--- src/rtl/seq_scan_pkg.sv ---
// Shared types and defaults for the frame-level serial pattern scanner.
package seq_scan_pkg;

    typedef enum logic [1:0] {
        IDLE  = 2'd0,
        LOAD  = 2'd1,
        SHIFT = 2'd2,
        DONE  = 2'd3
    } state_t;

    localparam int DEF_PAT_W = 6;
    localparam logic [DEF_PAT_W-1:0] DEF_PATTERN = 6'b110110;

endpackage

--- src/rtl/seq_match_core.sv ---
// Overlapping bit-serial pattern matcher with a registered one-cycle hit pulse.
module seq_match_core
    import seq_scan_pkg::*;
#(
    parameter int PAT_W = DEF_PAT_W,
    parameter logic [PAT_W-1:0] PATTERN = PAT_W'(DEF_PATTERN)
) (
    input  logic clk,
    input  logic rst,
    input  logic clr,
    input  logic bit_in,
    input  logic bit_vld,
    output logic hit
);

    localparam int SEEN_W = $clog2(PAT_W);
    localparam logic [SEEN_W-1:0] SEEN_MAX = SEEN_W'(PAT_W - 1);

    logic [PAT_W-2:0]  hist;
    logic [SEEN_W-1:0] seen;
    logic [PAT_W-1:0]  window;
    logic              match;

    // seen gates the compare until the history holds PAT_W-1 real bits
    assign window = {hist, bit_in};
    assign match  = bit_vld && (seen == SEEN_MAX) && (window == PATTERN);

    always_ff @(posedge clk) begin
        if (rst || clr) begin
            hist <= '0;
            seen <= '0;
            hit  <= 1'b0;
        end else begin
            hit <= match;
            if (bit_vld) begin
                hist <= window[PAT_W-2:0];
                if (seen != SEEN_MAX)
                    seen <= seen + 1'b1;
            end
        end
    end

endmodule

--- src/rtl/seq_scan_ctrl.sv ---
// Frame controller: accepts words over valid/ready, serializes them MSB-first
// into the matcher, counts detections and flags frame completion.
module seq_scan_ctrl
    import seq_scan_pkg::*;
#(
    parameter int DATA_W = 8,
    parameter int PAT_W = DEF_PAT_W,
    parameter logic [PAT_W-1:0] PATTERN = PAT_W'(DEF_PATTERN),
    parameter int CNT_W = 8,
    parameter int LEN_W = 8
) (
    input  logic              clk,
    input  logic              rst,
    input  logic              start,
    input  logic [LEN_W-1:0]  frame_len,
    input  logic              in_valid,
    input  logic [DATA_W-1:0] in_data,
    output logic              in_ready,
    output logic              bit_out,
    output logic              bit_valid,
    output logic              hit,
    output logic [CNT_W-1:0]  match_cnt,
    output logic              busy,
    output logic              done
);

    localparam int IDX_W = $clog2(DATA_W);
    localparam logic [IDX_W-1:0] IDX_TOP = IDX_W'(DATA_W - 1);

    state_t            state, state_nxt;
    logic [LEN_W-1:0]  words_left;
    logic [IDX_W-1:0]  bit_idx;
    logic [DATA_W-1:0] word;
    logic [CNT_W-1:0]  cnt_q;
    logic              clr;
    logic              accept;

    always_comb begin
        state_nxt = state;
        in_ready  = 1'b0;
        bit_valid = 1'b0;
        busy      = 1'b0;
        done      = 1'b0;
        clr       = 1'b0;
        case (state)
            IDLE: begin
                if (start) begin
                    clr       = 1'b1;
                    state_nxt = (frame_len != '0) ? LOAD : DONE;
                end
            end
            LOAD: begin
                busy     = 1'b1;
                in_ready = 1'b1;
                if (in_valid)
                    state_nxt = SHIFT;
            end
            SHIFT: begin
                busy      = 1'b1;
                bit_valid = 1'b1;
                if (bit_idx == '0)
                    state_nxt = (words_left != '0) ? LOAD : DONE;
            end
            DONE: begin
                busy      = 1'b1;
                done      = 1'b1;
                state_nxt = IDLE;
            end
            default: state_nxt = IDLE;
        endcase
    end

    assign accept  = in_valid && in_ready;
    assign bit_out = bit_valid && word[bit_idx];

    // hit and match_cnt must move together, so the count is presented
    // combinationally from the registered total plus the pending hit
    assign match_cnt = (hit && (cnt_q != '1)) ? cnt_q + 1'b1 : cnt_q;

    always_ff @(posedge clk) begin
        if (rst) begin
            state      <= IDLE;
            words_left <= '0;
            bit_idx    <= '0;
            cnt_q      <= '0;
        end else begin
            state <= state_nxt;
            if (clr) begin
                words_left <= frame_len;
                cnt_q      <= '0;
            end else begin
                cnt_q <= match_cnt;
            end
            if (accept) begin
                words_left <= words_left - 1'b1;
                bit_idx    <= IDX_TOP;
            end else if (bit_valid && (bit_idx != '0)) begin
                bit_idx <= bit_idx - 1'b1;
            end
        end
    end

    always_ff @(posedge clk) begin
        if (accept)
            word <= in_data;
    end

    seq_match_core #(
        .PAT_W   (PAT_W),
        .PATTERN (PATTERN)
    ) u_core (
        .clk     (clk),
        .rst     (rst),
        .clr     (clr),
        .bit_in  (bit_out),
        .bit_vld (bit_valid),
        .hit     (hit)
    );

endmodule

--- config.mk ---
export PLATFORM = asap7
export DESIGN_NAME = seq_scan_ctrl
export DESIGN_NICKNAME = d
export VERILOG_FILES = /design/src/rtl/seq_scan_pkg.sv /design/src/rtl/seq_match_core.sv /design/src/rtl/seq_scan_ctrl.sv
export SDC_FILE = /design/constraint.sdc
export NUM_CORES = 1
export LEC_CHECK = 0
export BUFFER_PORTS_ARGS = -buffer_cell BUFx4_ASAP7_75t_R
export CORE_MARGIN = 0.75
export CORE_UTILIZATION = 30
export CORNER = TC
export CTS_CLUSTER_SIZE = 25
export DETAILED_ROUTE_END_ITERATION = 10
export GPL_TIMING_DRIVEN = 0
export PLACE_DENSITY = 0.57
export SYNTH_ARGS = -nofsm -noshare
export SYNTH_HDL_FRONTEND = slang
export SYNTH_SLANG_ARGS = --single-unit
export TNS_END_PERCENT = 30
--- constraint.sdc ---
# times in ps, capacitances in fF
create_clock -name clk -period 300 [get_ports clk]
set_input_delay 30 -clock clk [delete_from_list [all_inputs] [get_ports clk]]
set_output_delay 30 -clock clk [all_outputs]
set_load 5 [all_outputs]
==> results.md, run 1 <==
- Status: complete, but fails checks
- Failing checks: negative setup slack
- Cell depth of the worst hold path: 3
- Cell Pwr Density: 10800 nW/um2
- Worst VDD drop: 2.20 mV
- IO Pins: 34
- Hpwl dp: 415 um
- Worst-path maximum fanout: 4
- Worst-Margin Slew: 65.7 ps
- Final WL: 597 um
- Routed Antenna Nets: 0
- GRT Resource Usage Total: 5.68%
- Worst path slowest cell: DFFHQNx1
- Reg2reg path depth: 5
- Register area share after synthesis: 37.0%
- Largest net degree at the start of global routing: 12
- Die width: 11.5 um
- Syn_nets: 259
- Final Hold Vio Count: 0
- Async SR Flop Fraction: 0%
- Commonest non-fill, non-tap cell in the layout: DFFHQNx1
- CTS root buf: BUFx2
- Die Y: 11.5 um
- RR Endpoint: words_left[0]
- CP max stage delay: 60 ps
- Area of the mapped netlist: 30.0 um2
- Max clock buf depth: 2
- Power after layout: 414 uW
- RePlAce Congestion: 0.528
- Worst min path class: in2reg
- Sink Count: 38
- Gr ovfl total: 0
- Family with the most delay on the worst path: flip-flops
- Slew headroom: 79.5%
- Peak Freq: 3320 MHz
- Share of layout cells above drive strength 1: 42.9%
- Nets@finish: 322
- Max_cap viols: 0
- Reg2reg setup slack: 44 ps
- Skew final: 4.67 ps
- Hold EP: bit_idx[2]
- Die area: 132 um2
- Setup violators final: 1
- Initial Util: 31.0%
- Crit end category: primary output
- CTS tree: done
- Vias: 2310
- Diode count: 0
- Latest clock arrival within the worst-skew pair: 53 ps
- Synth warn: 1
- # placed instances: 343
- Data arrival, critical path: 271 ps
- Final period utilization: 100%
- Reg-to-reg startpoint: state[0]
- Slew Limit Fails: 0
- Mapped Cells: 239
- Setup crit start: cnt_q[1]
- Clock slew at reported path FFs: 36 ps
- First-pass GRT wire length: 999 um
- Pre-antenna DRT Iters: 3
- Std-Cell Rows: 36
- Final critical-path setup slack: -0.801 ps
- Worst hold start: rst
- Core area: 96.6 um2
- Avg Inst Size Synth: 0.125 um2
- CP Buf/Inv Count: 2
- Minimum clock period: 301 ps
- Number of global-route vias before repair: 2292
- Critical path launch point type: register
- Most frequent cells in the layout: DFFHQNx1, INVx1, BUFx4, BUFx3, NAND2x1
- Via density: 6.16
- Average routed wire per standard cell: 1.59 um
- Remaining DRCs: 0
- Distinct cells, synth: 32
- Fin cells: 375
- 1st-iter DRT viols: 45
- H-Tree Depth: 2
- RSZ-0062 raised after global routing: yes
- IO Port Bufs: 32
- CTS Buf Count: 5
- Number of synthesized register bits: 38
- Req. time, crit path: 270 ps
- Area Growth Syn to Fin: 28.5%
- Top FF cell, synth: DFFHQNx1
- Setup CP Type: reg2out
- Leakage: 37.7 nW
- Critical path, cell by cell: BUFx3, OR4x1, OA211x2, XNOR2x1, BUFx4f
[through the flow]
step	util [%]	hold WS [ps]	setup TNS (ps)	cell area, um2	worst slack (ps)
2_1_floorplan	-	38.2	0	30.0	56.6
3_3_place_gp	36.6	55.7	0	35.3	28.0
3_5_place_dp	36.6	56.1	0	35.3	29.3
4_1_cts	39.7	9.46	-1.22	38.3	-1.22
5_1_grt	39.9	7.63	-48.4	38.5	-9.95
6_report	39.9	9.06	-0.801	38.5	-0.801
[final cells by class]
| cell class | count | area (um2) |
|---|---|---|
| buffer | 12 | 1.01 |
| clock buffer | 8 | 0.758 |
| inverter | 29 | 1.31 |
| sequential | 38 | 11.1 |
| timing repair buffer | 56 | 5.53 |
| multi-input combinational | 160 | 16.7 |
| tap | 72 | 2.10 |
| fill | 500 | 58.1 |
[per-layer routing]
metal | global-route usage (%) | up-vias | wire [um]
M3 | 12.3 | 89 | 308
M5 | 1.06 | 0 | 10
M6 | 0 | 0 | 0
M1 | - | 961 | -
M4 | 1.62 | 22 | 32
M2 | 12.3 | 1238 | 246
M7 | 0 | - | 0
[Yosys cell counts, drive strengths merged, types with 2 or more instances]
cell type | number | share of area, %
AOI21 | 6 | 2.3
AO32 | 3 | 1.2
XNOR2 | 3 | 1.7
BUF | 12 | 3.1
AO31 | 2 | 1.6
OR5 | 3 | 1.2
AND4 | 6 | 2.0
INV | 29 | 4.4
AOI211 | 2 | 1.2
AND2 | 18 | 5.6
OR4 | 12 | 4.1
AO21 | 12 | 3.5
AO22 | 2 | 0.88
OR3 | 10 | 2.9
OA21 | 11 | 3.7
OAI21 | 4 | 1.6
NOR2 | 9 | 2.6
AND3 | 18 | 5.3
DFFHQN | 38 | 37
OA211 | 13 | 5.1
NAND2 | 20 | 5.8
[how the worst max path moves through the flow]
stage / cells after the start / end
6_report: 5 / match_cnt[1]
5_1_grt: 5 / match_cnt[6]
4_1_cts: 5 / match_cnt[1]
3_5_place_dp: 6 / bit_out
3_3_place_gp: 6 / bit_out
2_1_floorplan: 5 / bit_out
[timing repair]
item                       CTS  global route
hold endpoints to repair     8             0
cloned                       0             0
hold buffers                 5             0
pin swaps                    9             3
setup endpoints to repair    7             8
setup buffers               18             1
resized for setup           11             5
[state kept, by name (all words and copies together), names as in the netlist]
register / count
bit_idx: 3
cnt_q: 8
state: 2
u_core.hist: 5
u_core.hit: 1
u_core.seen: 3
word: 8
words_left: 8
[logic make-up (layout without fill, tap and decap cells)]
kind of cell	Yosys count	in the layout	share of synthesized area, %
AOI/OAI and AO/OA	59	59	23.4
xor gates and xnor gates	3	3	1.70
buffers and inverters	41	105	7.49
DFF	38	38	37.0
and+or+nand+nor	98	98	30.5
[worst register-to-register path: cells and delay by family, from the launching register on]
family / cells / stage delay (ps)
flops: 1 / 63
simple gates: 2 / 88
buf+inv: 2 / 78
compound gates: 1 / 20
[power by group]
group	internal [mW]	switching [mW]	total, mW	leakage, nW
registers	0.182	0.0142	0.197	8.54
logic	0.0650	0.0633	0.128	28.3
clock network	0.0402	0.0489	0.0891	0.853
Power figures use the tool's default switching activity.
==> run 2, diff against run 1 <==
Settings changed: CTS_BUF_LIST from default to BUFx2_ASAP7_75t_R BUFx4_ASAP7_75t_R BUFx8_ASAP7_75t_R, GPL_TIMING_DRIVEN 0 to default.
==> results.md, run 2 (same netlist as run 1, synthesis figures left out) <==
- Cell Pwr Density: 10600 nW/um2 (-1.9%)
- Biggest regs: cnt_q x8, word x8, words_left x8
- Gr ovfl total: 0 (unchanged)
- H-Tree Depth: 2 (unchanged)
- Final critical-path setup slack: -0.0309 ps (+0.770 ps)
- Share of layout cells above drive strength 1: 43.2% (+0.33 points)
- Routed Antenna Nets: 0 (unchanged)
- Commonest non-fill, non-tap cell in the layout: DFFHQNx1
- Worst VDD drop: 2.64 mV (+20%)
- Std-Cell Rows: 36 (unchanged)
- Hold EP: bit_idx[2]
- Slew Limit Fails: 0 (unchanged)
- Critical path launch point type: register
- Largest net degree at the start of global routing: 16 (+4)
- Skew final: 4.92 ps (+0.258 ps)
- Cell depth of the worst hold path: 3 (unchanged)
- Final period utilization: 100% (-0.26 points)
- Req. time, crit path: 270 ps (about the same)
- Core area: 96.6 um2 (unchanged)
- Worst-path maximum fanout: 6 (+2)
- Setup violators final: 1 (unchanged)
- CP max stage delay: 69 ps (+9 ps)
- CP Buf/Inv Count: 1 (-1)
- Area of the multi-input gates: 16.7 um2 (-0.26%)
- Post-route setup TNS: -0.0309 ps (+0.770 ps)
- Via density: 6.16 (about the same)
- Post-place setup slack: 34.3 ps (+4.95 ps)
- M2 Use GR: 12.2% (-0.15 points)
- Hpwl dp: 401 um (-3.5%)
- Hold Worst Slack: 7.44 ps (-1.62 ps)
- CTS root buf: BUFx2
- CTS Buf Count: 5 (unchanged)
- Register Area: 11.1 um2 (+0.13%)
- RR Endpoint: word[1]
- RSZ-0062 raised after global routing: yes
- Area Growth Syn to Fin: 28.5% (about the same)
- GRT Resource Usage Total: 5.41% (-0.27 points)
- Data arrival, critical path: 270 ps (about the same)
- Worst path slowest cell: OR5x2
- Worst hold start: rst
- Diode count: 0 (unchanged)
- CTS tree: done
- Most used routing layer: M2
- Family with the most delay on the worst path: simple AND/OR/NAND/NOR gates
- RePlAce Congestion: 0.516 (-2.2%)
- Nets@finish: 322 (unchanged)
- Latest clock arrival within the worst-skew pair: 54 ps (about the same)
- Max clock buf depth: 2 (unchanged)
- Critical path, cell by cell: OR5x2, OR4x1, AND2x2, BUFx6f
- # placed instances: 341 (-0.58%)
- Status: complete, but fails checks
- Most frequent cells in the layout: DFFHQNx1, BUFx3, INVx1, BUFx4, NAND2x1
- Vias: 2309 (-0.043%)
- Final Hold Vio Count: 0 (unchanged)
- Die width: 11.5 um (unchanged)
- GRT M4 Usage: 1.83% (+0.21 points)
- Fillers: 469 (-6.2%)
- M3 Usage GRT: 11.0% (-1.3 points)
- Die Y: 11.5 um (unchanged)
- Sink Count: 38 (unchanged)
- Leakage: 38.0 nW (+0.80%)
- Max_cap viols: 0 (unchanged)
- Final WL: 571 um (-4.4%)
- Reg2reg setup slack: 47 ps (+3 ps)
- Number of global-route vias before repair: 2209 (-3.6%)
- Reg2reg path depth: 5 (unchanged)
- Failing checks: negative setup slack
- Minimum clock period: 300 ps (-0.770 ps)
- 1st-iter DRT viols: 52 (+16%)
- Die area: 132 um2 (unchanged)
- First-pass GRT wire length: 961 um (-3.8%)
- Crit end category: primary output
- Setup CP Type: reg2out
- Clock slew at reported path FFs: 37 ps (about the same)
- Worst-Margin Slew: 91.6 ps (+25.9 ps)
- Remaining DRCs: 0 (unchanged)
- Reg-to-reg startpoint: state[0]
- Average routed wire per standard cell: 1.52 um (-4.4%)
- Pre-antenna DRT Iters: 2 (-1)
- Fin cells: 375 (unchanged)
- Final core occ: 39.9% (about the same)
- Peak Freq: 3330 MHz (+0.26%)
- IO Pins: 34 (unchanged)
- Initial Util: 31.0% (unchanged)
- IO Port Bufs: 33 (+3.1%)
- Worst min path class: in2reg
- Slew headroom: 71.4% (-8.1 points)
==> run 2: changes by cell type in the layout (fill, tap and decap cells not counted), sizes merged <==
cell	change
BUF	-2
INV	+2
==> run 2: through the flow <==
step	instance area [um2]	power [mW]
CTS	38.3	0.409
floorplan	30.0	0.302
global placement	35.3	0.324
global route	38.5	0.422
finish	38.5	0.407
detailed placement	35.3	0.324
==> run 2: power by group <==
part / total, mW / switching [mW] / leakage, nW / internal [mW]
Sequential: 0.198 / 0.0158 / 8.59 / 0.183
Clock: 0.0827 / 0.0521 / 0.733 / 0.0306
Combinational: 0.126 / 0.0601 / 28.7 / 0.0653
Total: 0.407 / 0.128 / 38.0 / 0.279
==> run 2: layout make-up <==
class                           count  area share (%)
Timing Repair Buffer               68            17.3
Sequential cell                    38            28.9
Clock buffer                        6            1.40
Multi-Input combinational cell    160            43.2
Inverter                           29            3.41
Clock inverter                      2           0.379
Tap cell                           72            5.45
==> run 2: what timing repair did <==
item | in CTS | in global routing
setup buffers | 20 | 1
endpoints found under the setup margin | 8 | 8
resized for setup | 11 | 4
hold endpoints to repair | 8 | 0
pin swaps | 11 | 3
hold buffers | 5 | 0
==> run 2: worst max-delay path by stage <==
stage | end | cells past startpoint | slack, ps | from
after floorplan | bit_out | 5 | 57 | bit_idx[0]
after global placement | bit_out | 5 | 36 | bit_idx[0]
after detailed placement | bit_out | 5 | 34 | bit_idx[0]
after CTS | match_cnt[5] | 4 | -0.08 | u_core.hit
after global routing | match_cnt[4] | 5 | -11 | u_core.hit
final | match_cnt[6] | 4 | -0.03 | u_core.hit
==> run 2: tightest hold or removal path, stage by stage <==
cell and delay (ps):
BUFx2 13, BUFx4 27, AOI21x1 10
==> run 2: layer usage <==
metal	vias up	routed length [um]
M4	21	34
M3	94	283
M5	0	12
M6	0	0
M2	1233	240
M1	961	-
M7	-	0
==> run 3, diff against run 2 <==
Clock period 300 ps to 280 ps, I/O delays scaled along.
==> results.md, run 3 (same netlist as run 1, synthesis figures left out) <==
- IO Port Bufs: 33 (unchanged)
- Worst min path class: in2reg
- Routed Antenna Nets: 0 (unchanged)
- CTS root buf: BUFx2
- Req. time, crit path: 252 ps (-18 ps)
- Die Y: 11.5 um (unchanged)
- Area Growth Syn to Fin: 30.4%
- CTS Buf Count: 5 (unchanged)
- Placed Area: 36.0 um2 (+2.1%)
- Max_cap viols: 0 (unchanged)
- Remaining DRCs: 0 (unchanged)
- Share of layout cells above drive strength 1: 44.4% (+1.2 points)
- Crit end category: primary output
- Die width: 11.5 um (unchanged)
- Gr ovfl total: 0 (unchanged)
- Initial Util: 31.0% (unchanged)
- Diode count: 0 (unchanged)
- Biggest regs: cnt_q x8, word x8, words_left x8
- Largest net degree at the start of global routing: 14 (-2)
- Worst VDD drop: 2.46 mV (-6.7%)
- H-Tree Depth: 2 (unchanged)
- Max clock buf depth: 2 (unchanged)
- Final WL: 559 um (-2.1%)
- Skew final: 4.76 ps (-0.161 ps)
- Commonest non-fill, non-tap cell in the layout: DFFHQNx1
- Sink Count: 38 (unchanged)
- Die area: 132 um2 (unchanged)
- Pre-antenna DRT Iters: 2 (unchanged)
- Status: complete, but fails checks
- Leakage: 39.6 nW (+4.3%)
- First-pass GRT wire length: 947 um (-1.5%)
- Slew Limit Fails: 0 (unchanged)
- Worst-Margin Slew: 63.7 ps (-27.9 ps)
- Minimum clock period: 295 ps
- Number of global-route vias before repair: 2221 (+0.54%)
- Critical path launch point type: register
- RSZ-0062 raised after global routing: yes
- Peak Freq: 3390 MHz
- CTS tree: done
- Final critical-path setup slack: -15.2 ps (-15.1 ps)
- RePlAce Congestion: 0.546 (+5.7%)
- 1st-iter DRT viols: 46 (-12%)
- Vias: 2296 (-0.56%)
- Most frequent cells in the layout: DFFHQNx1, BUFx3, INVx1, BUFx4, NAND2x1
- Slew headroom: 80.1% (+8.7 points)
- Failing checks: negative setup slack
- Data arrival, critical path: 267 ps (-3 ps)
- Worst-path maximum fanout: 5 (-1)
- Std-Cell Rows: 36 (unchanged)
- Hpwl dp: 412 um (+2.8%)
- Via density: 6.07 (-1.4%)
- Setup violators final: 8 (+7)
- Setup CP Type: reg2out
- Core area: 96.6 um2 (unchanged)
- Latest clock arrival within the worst-skew pair: 54 ps (about the same)
- Cell Pwr Density: 11000 nW/um2 (+4.4%)
- Design Area, Final: 39.1 um2 (+1.5%)
- Post-place setup slack: 28.1 ps (-6.14 ps)
- GRT Resource Usage Total: 5.32% (-0.090 points)
- Final Hold Vio Count: 0 (unchanged)
- Final period utilization: 105%
- Clock slew at reported path FFs: 37 ps (about the same)
- Average routed wire per standard cell: 1.48 um (-2.9%)
- Nets@finish: 325 (+0.93%)
- IO Pins: 34 (unchanged)
run 3: what timing repair did:
action,CTS,global route
gates resized for setup,23,4
pin swaps,17,5
endpoints found under the setup margin,10,11
endpoints found under the hold margin,8,0
setup buffers,13,3
gates cloned,0,0
hold buffers,5,0
run 3: metal layers:
metal | track usage, % | routed length, um
M7 | 0 | 0
M6 | 0 | 0
M5 | 1.19 | 12
M4 | 1.77 | 42
M3 | 10.6 | 269
M2 | 12.3 | 234
run 3: worst paths after layout:
path / to / slack, ps / cells after the start / startpoint
worst min-delay path: bit_idx[2] / 5 / 3 / rst
worst max register to register: bit_idx[1] / 30 / 4 / state[0]
worst max-delay path: match_cnt[6] / -15 / 4 / cnt_q[3]
worst min register to register: u_core.seen[0] / 54 / 1 / u_core.seen[0]
run 3: critical path, stage by stage (launching register included):
cell,delay (ps)
DFFHQNx1,59
OR5x2,69
OR4x1,43
AND2x2,23
BUFx6f,19
run 3: area by class of cell:
type	count	area [um2]
fill	476	57.5
multi-input combinational	160	16.7
sequential	38	11.1
timing repair buffer	71	7.20
tap	72	2.10
inverter	29	1.36
clock buffer	7	0.510
clock inverter	1	0.0729
run 3: report_power, final:
part           internal [mW]  switching, mW  leakage [nW]
clock                 0.0267         0.0539         0.554
sequential             0.196         0.0173          8.64
combinational         0.0718         0.0652          30.4
run 3: stage by stage:
step	cells	TNS, ps	total power, mW	hold slack, ps	util [%]
after global routing	378	-165	0.445	3.73	40.5
after CTS	375	-106	0.432	4.34	40.1
after floorplan	239	0	0.323	36.2	-
final	378	-84.3	0.431	5.35	40.5
after detailed placement	349	0	0.349	54.4	37.3
after global placement	349	0	0.349	54.1	37.3
